===== config.mk =====
export PLATFORM = asap7
export DESIGN_NAME = bus_endpoint_port
export DESIGN_NICKNAME = d
export VERILOG_FILES = /design/src/rtl/bus_endpoint_port.sv
export SDC_FILE = /design/constraint.sdc
export NUM_CORES = 1
export LEC_CHECK = 0
export BUFFER_PORTS_ARGS = -buffer_cell BUFx4_ASAP7_75t_R
export CORE_MARGIN = 1
export CORE_UTILIZATION = 55
export CORNER = BC
export CTS_BUF_LIST = BUFx8_ASAP7_75t_R
export DETAILED_ROUTE_END_ITERATION = 7
export PLACE_DENSITY_LB_ADDON = 0.05
export SLEW_MARGIN = 5
export SYNTH_ARGS = -nofsm -noshare
export SYNTH_HDL_FRONTEND = slang
export SYNTH_SLANG_ARGS = --single-unit
export TNS_END_PERCENT = 10

===== constraint.sdc =====
# times in ps, capacitances in fF
create_clock -name clk -period 210 [get_ports clk]
set_input_delay 10.5 -clock clk [delete_from_list [all_inputs] [get_ports clk]]
set_output_delay 10.5 -clock clk [all_outputs]
set_load 2 [all_outputs]

===== src/rtl/bus_endpoint_port.sv =====
// ---------------------------------------------------------------------------
// bus_endpoint_port
//
// Terminal-side endpoint for the bs_gnrtr_n_rbtr bus. The host loads packets
// into a transmit FIFO, and the bus pops them through a show-ahead source
// interface. The bus delivers packets with push/D_push into a receive FIFO,
// and the host drains that FIFO through a valid/ready port. The destination
// ID sits in the top byte of every packet.
//
// Optional feature macro: BUS_EP_ADDR_FILTER_EN
//   defined   - only packets addressed to id or broadcast are accepted
//   undefined - promiscuous: every push is a candidate for the RX FIFO
//
// Parameters:
//   pckg_sz   packet width in bits (>= 9)
//   depth     entries per FIFO (power of two, >= 2)
//   id        this terminal's 8-bit bus ID
//   broadcast destination ID every terminal accepts
//
// Ports:
//   clk        single clock, rising edge
//   reset      asynchronous active-low reset
//   tx_valid   host offers tx_data          tx_ready  TX FIFO not full
//   tx_data    packet to transmit
//   pndng      TX FIFO not empty            D_pop     TX head (0 when empty)
//   pop        bus consumes the TX head
//   push       bus delivers D_push          D_push    delivered packet
//   rx_valid   RX FIFO not empty            rx_data   RX head (0 when empty)
//   rx_ready   host consumes the RX head
//   drop_cnt   saturating count of deliveries lost to a full RX FIFO
// ---------------------------------------------------------------------------
module bus_endpoint_port #(
  parameter int         pckg_sz   = 16,
  parameter int         depth     = 8,
  parameter logic [7:0] id        = 8'd0,
  parameter logic [7:0] broadcast = 8'hFF
) (
  input  logic               clk,
  input  logic               reset,
  input  logic               tx_valid,
  input  logic [pckg_sz-1:0] tx_data,
  output logic               tx_ready,
  output logic               pndng,
  output logic [pckg_sz-1:0] D_pop,
  input  logic               pop,
  input  logic               push,
  input  logic [pckg_sz-1:0] D_push,
  output logic               rx_valid,
  output logic [pckg_sz-1:0] rx_data,
  input  logic               rx_ready,
  output logic [7:0]         drop_cnt
);

  localparam int              aw       = $clog2(depth);
  localparam logic [aw:0]     full_cnt = (aw+1)'(depth);

  // Transmit FIFO state
  logic [pckg_sz-1:0] tx_mem [depth];
  logic [aw-1:0]      tx_wp;
  logic [aw-1:0]      tx_rp;
  logic [aw:0]        tx_cnt;
  logic               tx_wr;
  logic               tx_rd;

  // Receive FIFO state
  logic [pckg_sz-1:0] rx_mem [depth];
  logic [aw-1:0]      rx_wp;
  logic [aw-1:0]      rx_rp;
  logic [aw:0]        rx_cnt;
  logic               rx_full;
  logic               rx_rd;
  logic               rx_acc;
  logic               rx_drop;

  logic [7:0]         dest;
  logic               addr_ok;

  // Status flags come only from registered counts, so no input reaches an
  // output combinationally. Heads are forced to 0 while a FIFO is empty.
  assign tx_ready = (tx_cnt != full_cnt);
  assign pndng    = (tx_cnt != '0);
  assign D_pop    = pndng ? tx_mem[tx_rp] : '0;

  assign rx_valid = (rx_cnt != '0);
  assign rx_full  = (rx_cnt == full_cnt);
  assign rx_data  = rx_valid ? rx_mem[rx_rp] : '0;

  assign tx_wr = tx_valid && tx_ready;
  assign tx_rd = pop && pndng;

  assign dest = D_push[pckg_sz-1:pckg_sz-8];

`ifdef BUS_EP_ADDR_FILTER_EN
  assign addr_ok = (dest == id) || (dest == broadcast);
`else
  // Promiscuous: the ID compare is folded away, every push passes.
  assign addr_ok = 1'b1 | (dest == id) | (dest == broadcast);
`endif

  // A host pop frees the slot in the same cycle, so a full RX FIFO can still
  // accept when the host is reading. Only a full FIFO with no read drops.
  assign rx_rd   = rx_valid && rx_ready;
  assign rx_acc  = push && addr_ok && (!rx_full || rx_rd);
  assign rx_drop = push && addr_ok && rx_full && !rx_ready;

  // TX pointers and count. A simultaneous write and pop leaves the count alone.
  always_ff @(posedge clk or negedge reset) begin
    if (!reset) begin
      tx_wp  <= '0;
      tx_rp  <= '0;
      tx_cnt <= '0;
    end else begin
      if (tx_wr) tx_wp <= tx_wp + 1'b1;
      if (tx_rd) tx_rp <= tx_rp + 1'b1;
      case ({tx_wr, tx_rd})
        2'b10:   tx_cnt <= tx_cnt + 1'b1;
        2'b01:   tx_cnt <= tx_cnt - 1'b1;
        default: tx_cnt <= tx_cnt;
      endcase
    end
  end

  // TX storage needs no reset: the head is masked while the FIFO is empty.
  always_ff @(posedge clk) begin
    if (tx_wr) tx_mem[tx_wp] <= tx_data;
  end

  // RX pointers, count and the saturating drop counter.
  always_ff @(posedge clk or negedge reset) begin
    if (!reset) begin
      rx_wp    <= '0;
      rx_rp    <= '0;
      rx_cnt   <= '0;
      drop_cnt <= '0;
    end else begin
      if (rx_acc) rx_wp <= rx_wp + 1'b1;
      if (rx_rd)  rx_rp <= rx_rp + 1'b1;
      case ({rx_acc, rx_rd})
        2'b10:   rx_cnt <= rx_cnt + 1'b1;
        2'b01:   rx_cnt <= rx_cnt - 1'b1;
        default: rx_cnt <= rx_cnt;
      endcase
      if (rx_drop && (drop_cnt != 8'hFF)) drop_cnt <= drop_cnt + 8'd1;
    end
  end

  // RX storage; when full with a concurrent read the write lands in the slot
  // being vacated, which is safe because both happen on the same edge.
  always_ff @(posedge clk) begin
    if (rx_acc) rx_mem[rx_wp] <= D_push;
  end

endmodule


## Yosys cells after proc, flatten, opt, wreduce, memory -nomap -nowiden

Memory sizes are Yosys's and may differ from the RTL's.
Index checks and enable logic that the tools add are counted.

- Flip-flop bits (word level): 28
- RAM bits: 256
- Input bits: 38
- Output and inout port bits: 43
- Logic and storage cells: 47
- Memories kept: 2

- Add/sub/neg operators: 9
- Equal/unequal tests: 7
- Muxes and demuxes: 8
- Reductions and logical operators: 14

Memories:

| memory | depth | width | read ports | clocked after memory_dff | wr ports | line | text |
|---|---|---|---|---|---|---|---|
| rx_mem | 8 | 16 | 1 | 0 | 1 | 66 | `logic [pckg_sz-1:0] rx_mem [depth];` |
| tx_mem | 8 | 16 | 1 | 0 | 1 | 58 | `logic [pckg_sz-1:0] tx_mem [depth];` |

Operator list:

| kind | count |
|---|---|
| $mux 16 | 2 |
| $pmux 4 s2 | 2 |
| $add 3x1->3 const B | 4 |
| $add 4x1->4 const B | 2 |
| $add 8x1->8 const B | 1 |
| $ne 8x8->1 const B | 1 |
| $reduce_bool 4->1 | 2 |
| $sub 4x1->4 const B | 2 |
| $logic_and 1x1->1 | 7 |
| $eq 2x1->1 const B | 2 |
| $eq 2x2->1 const B | 2 |
| $eq 4x4->1 const B | 1 |
| $mux 1 | 4 |
| $ne 4x4->1 const B | 1 |
| $reduce_bool 2->1 | 2 |
| $logic_not 1->1 | 2 |
| $logic_or 1x1->1 | 1 |

## Depth between registers and ports, before layout

Gate-level depths: netlist (run 1).

- Depth after elaboration: 6
- Mapped depth: 9
- Gate-level depth less buffers: 7

## Least setup slack after synthesis (run 1)

No wires, ideal clock.

- Kind: reg-to-reg
- Start: register rx_cnt[1]
- End: register rx_cnt[2]
- Data arrival time: 207.0 ps
- Data required time: 195.1 ps
- Slack: -11.9 ps
- Cell stages (with the launch flop): 8
- Path buffers: 1
- Period minus slack after synthesis: 221.9 ps
- Cell sequence: DFFASRHQNx1 > NAND3x2 > OA211x2 > BUFx3 > FAx1 > OR4x1 > NAND2x1 > AO221x1

- Word-level cells in the longest chain between the ends: 6
- Elaborated cells between the ends (all ways): 12
- Classes of those cells: add/sub (2); eq/ne (3); mux (1); reduce/logical (6)

Ends and longest elaborated chain:

| element | line | text |
|---|---|---|
| start: declaration | 69 | `logic [aw:0] rx_cnt;` |
| start signal: assignment | 139 | `2'b10: rx_cnt <= rx_cnt + 1'b1;` |
| start signal: assignment | 140 | `2'b01: rx_cnt <= rx_cnt - 1'b1;` |
| start signal: assignment | 141 | `default: rx_cnt <= rx_cnt;` |
| $eq 4x4->1 or $reduce_bool 4->1 (tied branches) | 85, 84 |  |
| $logic_not 1->1 or $logic_and 1x1->1 (tied branches) | 103, 102 |  |
| $logic_or 1x1->1 | 103 | `assign rx_acc = push && addr_ok && (!rx_full \|\| rx_rd);` |
| $logic_and 1x1->1 | 103 |  |
| $eq 2x1->1 or $eq 2x2->1 (tied branches) | 138 | `case ({rx_acc, rx_rd})` |
| $pmux 4 s2 or $reduce_bool 2->1 (tied branches) | -- |  |

Parallel ways exist; a longest one is shown, timed or not.
A chain may end at the register's enable or synchronous reset.

## Worst setup path in the final report (run 1)

- Start: register rx_rp[1]
- End: output rx_data[6]

- Word-level cells in the longest chain between the ends: 2

Ends and longest elaborated chain:

| element | line | text |
|---|---|---|
| start: declaration | 68 | `logic [aw-1:0] rx_rp;` |
| start signal: assignment | 137 | `if (rx_rd) rx_rp <= rx_rp + 1'b1;` |
| $mem_v2 8x16 | -- |  |
| $mux 16 | 86 | `assign rx_data = rx_valid ? rx_mem[rx_rp] : '0;` |
| end: declaration | 49 | `output logic [pckg_sz-1:0] rx_data,` |

No other way between the ends.

==> out/results.txt, run 1 <==
startpoint class of the critical path: register
gr busiest metal: M2
total I/O pin count: 81
Max H-tree Level: 2
yosys warns: 1
PD cells: 54,690 nW/um^2
Post-DRT Antenna Nets: 0
Primary FF master, synth: DFFHQNx1
M4 global-route usage: 3.229%
Starting DRT DRC Count: 334
worst hold path type: in2reg
status: finished, violations left
fraction of layout cells with a size suffix above 1: 40.23%
RSZ-0062 raised after global routing: true
vias in the first global route: 14,151
dpl hpwl: 3114 um
commonest cells in the netlist: INVx1 (270), DFFHQNx1 (256), AND3x1 (185), OA21x2 (182), NAND2x1 (158)
top post-synthesis cells by area: DFFHQNx1 (36%), OA21x2 (8.9%), AND3x1 (7.8%), AO21x2 (6.8%), NAND2x1 (6.6%)
DR vias: 15,694
cell taking the most area after synthesis: DFFHQNx1
Die Wd: 21.45 um
Post-synth ARST share: 9.859%
crit path max fanout: 8
Seq cells post-synth: 284
CTS Buf Count: 35
core area: 371.6 sq um
drc violations: 0
actual slew at the worst max-slew pin: 102.6 ps
Crit. End Element: output port
Final Wtd Congestion: 0.5608
count of TritonRoute iterations in the first routing pass: 4
Seq/Total Area, Yosys: 40.99%
Clock power frac: 12.1%
total gr overflow: 0
die area: 460.0 sq um
final setup vio count: 34
CTS max path bufs: 3
R2R depth: 7
multi-input logic area: 98.79 sq um
Reg clk slew, reported paths: 12 ps
Mapped Area: 208.0 sq um
Fin. Hold Viols: 0
Filler cells: 2,083
P_int: 0.008669 W
critical path type: reg2out
Crit path arrival time: 245 ps
first-pass GRT wire length: 7478 um
CTS root buffer: BUFx8
Die Y: 21.45 um
Rel. slew slack: 67.93%
Yosys top cell area share: 35.89%
violated checks: negative setup slack
GR Util All Layers: 12.73%
max-slew violation count: 0
syn_area_per_cell: 0.1220 sq um
Cells after Synth: 1,705
Fin Clk Skew: 3.799 ps
Initial Util: 55.97%
maxcap violations: 0
via/cell ratio: 7.542
CP required: 200 ps
reg2reg start: rx_cnt[0]
maximum clock rate: 3.910 GHz
Synth cell types: 38
# diodes: 0
maximum VDD drop: 15,050 uV
Psw: 0.004458 W
crit path to: rx_data[6]
most frequent cell after synthesis: INVx1
routing usage on M2: 32.70%
largest net degree at the start of global routing: 35
Total Routed Length: 4888 um
row count: 71
CTS tree: done
Worst-Skew Late Latency: 62 ps
Area Overhead vs Synth: 15.39%
worst reg-to-reg setup slack: 5 ps
final core utilization: 64.58%
post-DR wirelength/cell: 2.349 um
Sw Ratio: 33.96%
Logic pwr share: 54.8%
CP startpoint: rx_rp[1]
part of the power in registers: 33.1%
PortBufs: 80
Reg area: 85.26 sq um
Tot Pwr: 0.01313 W
min Tclk post-route: 255.7 ps
Final Hold Slack: 3.557 ps
Layout Nets: 1,959
setup ws final: -45.72 ps
Pleak: 151.9 nW
worst reg2reg endpoint: rx_mem[7][10]
clk sink count: 284
M3 Use GR: 24.04%
period utilization: 121.8%
[timing repair]
item                                   4_1_cts  5_1_grt
gates cloned                                13        1
gates resized for setup                     90       16
pin swaps                                   39        6
endpoints found under the hold margin      294        0
hold buffers                                89        0
setup buffers                               12        0
setup endpoints to repair                   34       34
[critical path, stage by stage (launching register included)]
cell	delay (ps)
DFFASRHQNx1	46
BUFx6f	22
BUFx4	29
OA211x2	24
AO21x1	16
OA21x2	18
BUFx4	20
[how the worst min path moves through the flow]
| stage | start | endpoint | depth (start not counted) |
|---|---|---|---|
| after detailed placement | reset | tx_cnt[2] | 1 |
| after global placement | reset | tx_cnt[2] | 1 |
| after global routing | D_push[7] | rx_mem[0][7] | 4 |
| after CTS | D_push[7] | rx_mem[0][7] | 4 |
| after floorplan | reset | drop_cnt[0] | 0 |
| final | D_push[7] | rx_mem[0][7] | 4 |
[power by group through the flow]
stage / clock network (W) / logic (W) / registers [W]
2_1_floorplan: 0 / 0.00519 / 0.00434
3_3_place_gp: 0 / 0.00637 / 0.00440
3_5_place_dp: 0 / 0.00640 / 0.00440
4_1_cts: 0.00159 / 0.00710 / 0.00435
5_1_grt: 0.00166 / 0.00744 / 0.00440
6_report: 0.00159 / 0.00719 / 0.00435
[layer usage]
metal  wire, um  vias to the layer above
M5          105                        0
M2         1968                     8541
M7            0                        -
M3         2194                     1021
M4          619                      118
M6            0                        0
M1            -                     6014
[through the flow]
step	TNS (ps)	instance area (sq um)	setup slack, ps	cells
finish	-1354	240.0	-45.72	2081
global route	-1632	240.0	-53.47	2081
CTS	-1394	239.3	-46.43	2080
detailed placement	0	218.8	8.865	1910
global placement	0	218.8	11.35	1910
floorplan	-11.94	209.2	-11.94	1732
[area by class of cell]
type / count / share of cell area [%]
Clock buffer: 38 / 2.770
Clock inverter: 18 / 0.3827
Inverter: 274 / 5.024
Multi-Input combinational cell: 1008 / 41.16
Sequential cell: 284 / 35.52
Tap cell: 142 / 1.725
Tie cell: 28 / 0.5103
Timing Repair Buffer: 289 / 12.90
[flip-flops by register name, summed over array words and instances, names as in the netlist]
name	cells
rx_wp	3
tx_wp	3
tx_rp	3
rx_rp	3
tx_mem	128
drop_cnt	8
rx_mem	128
rx_cnt	4
tx_cnt	4
[logic make-up (layout without fill, tap and decap cells)]
| logic type | count (synthesis) | in the layout | synth area share (%) |
|---|---|---|---|
| other | 1 | 28 | 0.02103 |
| XOR/XNOR | 13 | 13 | 1.016 |
| buffers and inverters | 412 | 619 | 11.83 |
| AO/OA/AOI/OAI | 517 | 517 | 25.39 |
| flip-flops | 284 | 284 | 40.99 |
| AND/OR/NAND/NOR | 477 | 477 | 20.66 |
| adder cells (fa/ha/maj) | 1 | 1 | 0.09813 |
[placed cells by master (no fill, tap or decap), types with 71 or more instances in the layout]
cell type / netlist / layout
AND3x1: 185 / 185
OA211x2: 71 / 71
OA21x2: 182 / 182
INVx1: 270 / 283
AO21x1: 109 / 109
AO21x2: 139 / 139
DFFHQNx1: 256 / 256
BUFx2: 89 / 90
NAND2x1: 158 / 151
OR3x1: 77 / 77
No activity file was read; power rests on OpenSTA's default activity.
==> run 2, diff against run 1 <==
--- a/config.mk
+++ b/config.mk
@@ -5,6 +5,7 @@
 export SDC_FILE = /design/constraint.sdc
 export NUM_CORES = 1
 export LEC_CHECK = 0
+export ABC_AREA = 1
 export BUFFER_PORTS_ARGS = -buffer_cell BUFx4_ASAP7_75t_R
 export CORE_MARGIN = 1
 export CORE_UTILIZATION = 55
@@ -12,6 +13,7 @@
 export CTS_BUF_LIST = BUFx8_ASAP7_75t_R
 export DETAILED_ROUTE_END_ITERATION = 7
 export PLACE_DENSITY_LB_ADDON = 0.05
+export SKIP_CTS_REPAIR_TIMING = 1
 export SLEW_MARGIN = 5
 export SYNTH_ARGS = -nofsm -noshare
 export SYNTH_HDL_FRONTEND = slang
==> out/results.txt, run 2 <==
status: finished, violations left (unchanged)
violated checks: negative setup slack (unchanged)
most frequent cells in the layout: AO21x1 (268), DFFHQNx1 (256), INVx1 (235) (was INVx1 (283), DFFHQNx1 (256), AND3x1 (185))
Layout Nets: 1,821 (was 1,959)
dpl hpwl: 2627 um (was 3114 um)
critical path depth in cells: 7 (was 6)
CP startpoint: tx_rp[0] (was rx_rp[1])
die area: 440.7 sq um (was 460.0 sq um)
Placed Cells: 1,794 (was 1,910)
worst hold path type: in2async (was in2reg)
Seq cells post-synth: 284 (unchanged)
actual slew at the worst max-slew pin: 99.39 ps (was 102.6 ps)
worst path cell trace: BUFx3, BUFx12f, AO21x1, AO21x1, AO21x1, NOR2x1, BUFx4 (was BUFx6f, BUFx4, OA211x2, AO21x1, OA21x2, BUFx4)
period utilization: 123.1% (was 121.8%)
Post-synth ARST share: 9.859% (unchanged)
Yosys top cell area share: 37.63% (was 35.89%)
Cells after Synth: 1,558 (was 1,705)
CTS Buf Count: 35 (unchanged)
Total Routed Length: 3962 um (was 4888 um)
RSZ-0062 raised after global routing: true (unchanged)
worst reg2reg endpoint: tx_mem[5][10] (was rx_mem[7][10])
worst reg-to-reg setup slack: -0.9 ps (was 5 ps)
DR vias: 13,804 (was 15,694)
Mapped Area: 198.4 sq um (was 208.0 sq um)
R2R depth: 7 (unchanged)
most frequent cell after synthesis: AO21x1 (was INVx1)
Primary FF master, synth: DFFHQNx1 (unchanged)
largest net degree at the start of global routing: 34 (was 35)
drc violations: 0 (unchanged)
GR Util All Layers: 10.48% (was 12.73%)
Seq/Total Area, Yosys: 42.98% (was 40.99%)
Area Overhead vs Synth: 15.59% (was 15.39%)
crit path max fanout: 31 (was 8)
Most common cell on crit path: AO21x1 (was BUFx4)
CTS root buffer: BUFx8 (unchanged)
setup ws final: -48.47 ps (was -45.72 ps)
Die Y: 20.99 um (was 21.45 um)
Fin Clk Skew: 3.507 ps (was 3.799 ps)
critical path type: reg2out (unchanged)
Final Wtd Congestion: 0.5630 (was 0.5608)
post-DR wirelength/cell: 2.035 um (was 2.349 um)
PD cells: 53,450 nW/um^2 (was 54,690 nW/um^2)
startpoint class of the critical path: register (unchanged)
commonest cells in the netlist: AO21x1 (268), DFFHQNx1 (256), INVx1 (222), NAND2x1 (217), OAI21x1 (140) (was INVx1 (270), DFFHQNx1 (256), AND3x1 (185), OA21x2 (182), NAND2x1 (158))
CTS tree: done (unchanged)
syn_area_per_cell: 0.1273 sq um (was 0.1220 sq um)
count of TritonRoute iterations in the first routing pass: 5 (was 4)
maximum VDD drop: 12,070 uV (was 15,050 uV)
total gr overflow: 0 (unchanged)
Tot Pwr: 0.01226 W (was 0.01313 W)
final core utilization: 64.01% (was 64.58%)
Fin. Hold Viols: 0 (unchanged)
Die Wd: 20.99 um (was 21.45 um)
PortBufs: 80 (unchanged)
Crit path arrival time: 248 ps (was 245 ps)
Initial Util: 55.38% (was 55.97%)
total I/O pin count: 81 (unchanged)
worst-path cell with the longest stage delay: DFFASRHQNx1 (unchanged)
CP required: 200 ps (about the same)
post-route insts no fill: 1,947 (was 2,081)
Crit. End Element: output port (unchanged)
final setup vio count: 36 (was 34)
CTS max path bufs: 3 (unchanged)
Max H-tree Level: 2 (unchanged)
slowest stage delay, CP: 53 ps (was 46 ps)
row count: 70 (was 71)
worst slack at placement: 0.7301 ps (was 8.865 ps)
yosys warns: 1 (unchanged)
min Tclk post-route: 258.5 ps (was 255.7 ps)
Synth cell types: 29 (was 38)
cell taking the most area after synthesis: DFFHQNx1 (unchanged)
Rel. slew slack: 68.94% (was 67.93%)
Reg clk slew, reported paths: 12 ps (about the same)
Worst-Skew Late Latency: 61 ps (was 62 ps)
via/cell ratio: 7.090 (was 7.542)
Starting DRT DRC Count: 266 (was 334)
top post-synthesis cells by area: DFFHQNx1 (38%), AO21x1 (12%), NAND2x1 (9.6%), OAI21x1 (8.2%), DFFASRHQNx1 (5.4%) (was DFFHQNx1 (36%), OA21x2 (8.9%), AND3x1 (7.8%), AO21x2 (6.8%), NAND2x1 (6.6%))
reg2reg start: tx_cnt[1] (was rx_cnt[0])
Post-DRT Antenna Nets: 0 (unchanged)
Final Hold Slack: 0.1611 ps (was 3.557 ps)
maximum clock rate: 3.869 GHz (was 3.910 GHz)
Buf/Inv on CP: 3 (unchanged)
fraction of layout cells with a size suffix above 1: 24.57% (was 40.23%)
max-slew violation count: 0 (unchanged)
clk sink count: 284 (unchanged)
most common cell after layout, fill and taps aside: AO21x1 (was INVx1)
# diodes: 0 (unchanged)
top flop regs: rx_mem x128, tx_mem x128, drop_cnt x8 (unchanged)
core area: 358.2 sq um (was 371.6 sq um)
vias in the first global route: 12,267 (was 14,151)
cell family with most CP delay: buffers and inverters (unchanged)
maxcap violations: 0 (unchanged)
first-pass GRT wire length: 6031 um (was 7478 um)
Pleak: 133.9 nW (was 151.9 nW)
-- run 2: cell count changes after synthesis, sizes merged, moves of 43 or more --
cell,delta
OAI21,+131
OA21,-116
NOR2,+106
AND3,-180
OR3,-77
NAND2,+67
INV,-51
BUF,-43
OA211,-71
-- run 2: cells by family (layout without fill, tap and decap cells) --
| logic type | count (synthesis) | in the layout | share of synthesized area, % |
|---|---|---|---|
| compound gates | 538 | 538 | 27.78 |
| xor+xnor | 21 | 21 | 1.698 |
| fa+ha+maj | 1 | 1 | 0.1029 |
| buf+inv | 318 | 540 | 9.164 |
| flops | 284 | 284 | 42.98 |
| other cells | 1 | 28 | 0.02205 |
| simple gates | 395 | 395 | 18.26 |
-- run 2: where the power goes --
group | internal (W) | total, W | switching, W
sequential | 0.00380 | 0.00430 | 0.000497
combinational | 0.00311 | 0.00629 | 0.00318
clock | 0.000925 | 0.00167 | 0.000746
total | 0.00783 | 0.0123 | 0.00442
-- run 2: final cells by class --
| class | count | area [sq um] |
|---|---|---|
| fillers | 1975 | 128.9 |
| multi-input cells | 955 | 95.24 |
| flip-flops and latches | 284 | 85.26 |
| repair buffers | 255 | 25.37 |
| inverters | 223 | 9.798 |
| clock buffers | 42 | 7.348 |
| well taps | 140 | 4.082 |
| tie cells | 28 | 1.225 |
| clock inverters | 20 | 0.9914 |
-- run 2: how the worst max path moves through the flow --
| stage | end | slack (ps) |
|---|---|---|
| floorplan | rx_cnt[2] | 2 |
| global placement | D_pop[9] | 0.8 |
| detailed placement | tx_mem[5][10] | 0.7 |
| CTS | D_pop[5] | -65 |
| global route | D_pop[5] | -56 |
| finish | D_pop[5] | -48 |
-- run 2: through the flow --
step / TNS, ps / cell area, sq um
2_1_floorplan: 0 / 199.6
3_3_place_gp: 0 / 212.5
3_5_place_dp: 0 / 212.5
4_1_cts: -1739 / 220.8
5_1_grt: -1676 / 229.3
6_report: -1352 / 229.3
-- run 2: tightest hold or removal path, stage by stage --
cell	delay, ps
BUFx2	10
BUFx2	11
BUFx4	16
BUFx2	41
-- run 2: metal layers --
| metal | vias to the layer above | wire length, um | part of all wire [%] | GRT usage, % |
|---|---|---|---|---|
| M1 | 5476 | - | - | - |
| M2 | 7577 | 1675 | 42 | 27.10 |
| M3 | 665 | 1831 | 46 | 20.03 |
| M4 | 86 | 379 | 9.6 | 2.368 |
| M5 | 0 | 76 | 1.9 | 1.769 |
| M6 | 0 | 0 | 0 | 0 |
| M7 | - | 0 | 0 | 0 |
==> run 3, diff against run 2 <==
--- a/config.mk
+++ b/config.mk
@@ -11,8 +11,10 @@
 export CORE_UTILIZATION = 55
 export CORNER = BC
 export CTS_BUF_LIST = BUFx8_ASAP7_75t_R
+export CTS_CLUSTER_SIZE = 20
 export DETAILED_ROUTE_END_ITERATION = 7
 export PLACE_DENSITY_LB_ADDON = 0.05
+export REMOVE_ABC_BUFFERS = 1
 export SKIP_CTS_REPAIR_TIMING = 1
 export SLEW_MARGIN = 5
 export SYNTH_ARGS = -nofsm -noshare
==> out/results.txt, run 3 (synthesized netlist as in run 2, its figures left out) <==
status: finished, violations left (unchanged)
violated checks: negative hold slack, negative setup slack (was negative setup slack)
slowest stage delay, CP: 50 ps (was 53 ps)
Final Hold Slack: -0.7642 ps (was 0.1611 ps)
most common cell after layout, fill and taps aside: AO21x1 (unchanged)
vias in the first global route: 12,225 (was 12,267)
critical path type: reg2out (unchanged)
top flop regs: rx_mem x128, tx_mem x128, drop_cnt x8 (unchanged)
setup TNS: -1360 ps (was -1352 ps)
CTS tree: done (unchanged)
Fin Clk Skew: 3.617 ps (was 3.507 ps)
largest net degree at the start of global routing: 35 (was 34)
core area: 358.2 sq um (unchanged)
Max H-tree Level: 2 (unchanged)
row count: 70 (unchanged)
GR Util All Layers: 10.57% (was 10.48%)
DR vias: 13,666 (was 13,804)
crit path max fanout: 34 (was 31)
min Tclk post-route: 253.6 ps (was 258.5 ps)
Die Y: 20.99 um (unchanged)
Most common cell on crit path: AO21x1 (unchanged)
Crit path arrival time: 243 ps (was 248 ps)
Total Routed Length: 4000 um (was 3962 um)
Fin. Hold Viols: 4 (was 0)
maximum clock rate: 3.943 GHz (was 3.869 GHz)
period utilization: 120.8% (was 123.1%)
most frequent cells in the layout: AO21x1 (268), DFFHQNx1 (256), INVx1 (230) (was AO21x1 (268), DFFHQNx1 (256), INVx1 (235))
CP required: 200 ps (about the same)
Starting DRT DRC Count: 301 (was 266)
setup ws final: -43.59 ps (was -48.47 ps)
Tot Pwr: 0.01226 W (about the same)
PD cells: 53,360 nW/um^2 (was 53,450 nW/um^2)
startpoint class of the critical path: register (unchanged)
cell family with most CP delay: buffers and inverters (unchanged)
worst-path cell with the longest stage delay: DFFASRHQNx1 (unchanged)
Layout Nets: 1,829 (was 1,821)
RSZ-0062 raised after global routing: true (unchanged)
CTS root buffer: BUFx8 (unchanged)
post-DR wirelength/cell: 2.053 um (was 2.035 um)
maxcap violations: 0 (unchanged)
CTS max path bufs: 3 (unchanged)
PortBufs: 80 (unchanged)
CTS Buf Count: 35 (unchanged)
Reg clk slew, reported paths: 11 ps (was 12 ps)
total I/O pin count: 81 (unchanged)
fraction of layout cells with a size suffix above 1: 24.94% (was 24.57%)
actual slew at the worst max-slew pin: 106.1 ps (was 99.39 ps)
Crit. End Element: output port (unchanged)
first-pass GRT wire length: 6031 um (unchanged)
Area Overhead vs Synth: 15.77% (was 15.59%)
Pleak: 134.7 nW (was 133.9 nW)
drc violations: 0 (unchanged)
Final Wtd Congestion: 0.5628 (was 0.5630)
via/cell ratio: 7.015 (was 7.090)
count of TritonRoute iterations in the first routing pass: 4 (was 5)
Rel. slew slack: 66.85% (was 68.94%)
worst path cell trace: BUFx5, AO21x1, AO21x1, AND4x1, NOR2x1, BUFx4 (was BUFx3, BUFx12f, AO21x1, AO21x1, AO21x1, NOR2x1, BUFx4)
max-slew violation count: 0 (unchanged)
total gr overflow: 0 (unchanged)
worst hold path type: in2async (unchanged)
final setup vio count: 50 (was 36)
Filler cells: 2,013 (was 1,975)
maximum VDD drop: 12,470 uV (was 12,070 uV)
Buf/Inv on CP: 2 (was 3)
Die Wd: 20.99 um (unchanged)
# diodes: 0 (unchanged)
clk sink count: 284 (unchanged)
Worst-Skew Late Latency: 61 ps (about the same)
Post-DRT Antenna Nets: 0 (unchanged)
die area: 440.7 sq um (unchanged)
dpl hpwl: 2583 um (was 2627 um)
Initial Util: 55.38% (unchanged)
-- run 3: changes by cell type in the layout (fill, tap and decap cells not counted), moves of 2 or more --
cell     change
INVx1        -5
BUFx10       +2
BUFx12f      -3
BUFx4        +8
BUFx2        +3
BUFx4f       -5
BUFx5        +2
-- run 3: area by class of cell --
cell class              instances  area, sq um  share of cell area [%]
multi-input cells             955        95.29                   41.49
flip-flops and latches        284        85.26                   37.12
repair buffers                263        26.05                   11.34
inverters                     223        9.812                   4.272
clock buffers                  42        7.348                   3.199
well taps                     140        4.082                   1.777
tie cells                      28        1.225                  0.5332
clock inverters                13       0.5978                  0.2603
-- run 3: worst reg2reg max path, delay by kind of cell, from the launching register on --
family	cells	stage delay [ps]
compound gates	2	17
buf+inv	3	52
flops	1	45
simple gates	4	96
-- run 3: path summary, 6_finish.rpt --
path,startpoint,end,slack [ps],cells after the start
worst min register to register,rx_mem[5][14],rx_mem[5][14],43,2
worst max register to register,rx_cnt[0],rx_mem[7][1],-13,9
min in group clk,push,rx_cnt[1],2,5
worst min-delay path,reset,drop_cnt[0],-0.8,4
worst max-delay path,rx_rp[0],rx_data[7],-44,6
max in group asynchronous,reset,tx_wp[2],180,4
-- run 3: metrics by stage --
step | cells | cell area, sq um | setup slack [ps] | hold slack, ps | utilization (%)
CTS | 1845 | 220.4 | -56.07 | -43.07 | 61.52
floorplan | 1490 | 191.2 | -185.1 | -6.404 | -
global placement | 1790 | 212.4 | 1.177 | 20.80 | 59.30
global route | 1948 | 229.7 | -49.80 | 0.9289 | 64.11
finish | 1948 | 229.7 | -43.59 | -0.7642 | 64.11
detailed placement | 1790 | 212.4 | 0.08611 | 21.74 | 59.30
-- run 3: power breakdown --
part	internal, W	switching [W]	total (W)
Clock	0.000914	0.000728	0.00164
Combinational	0.00314	0.00318	0.00632
Sequential	0.00380	0.000492	0.00429
Total	0.00785	0.00440	0.0123
-- run 3: routing by layer --
metal / wire length [um] / GRT usage [%] / part of all wire (%)
M6: 0 / 0 / 0
M3: 2058 / 22.81 / 51
M7: 0 / 0 / 0
M5: 115 / 2.375 / 2.9
M4: 278 / 2.127 / 7.0
M2: 1547 / 23.92 / 39
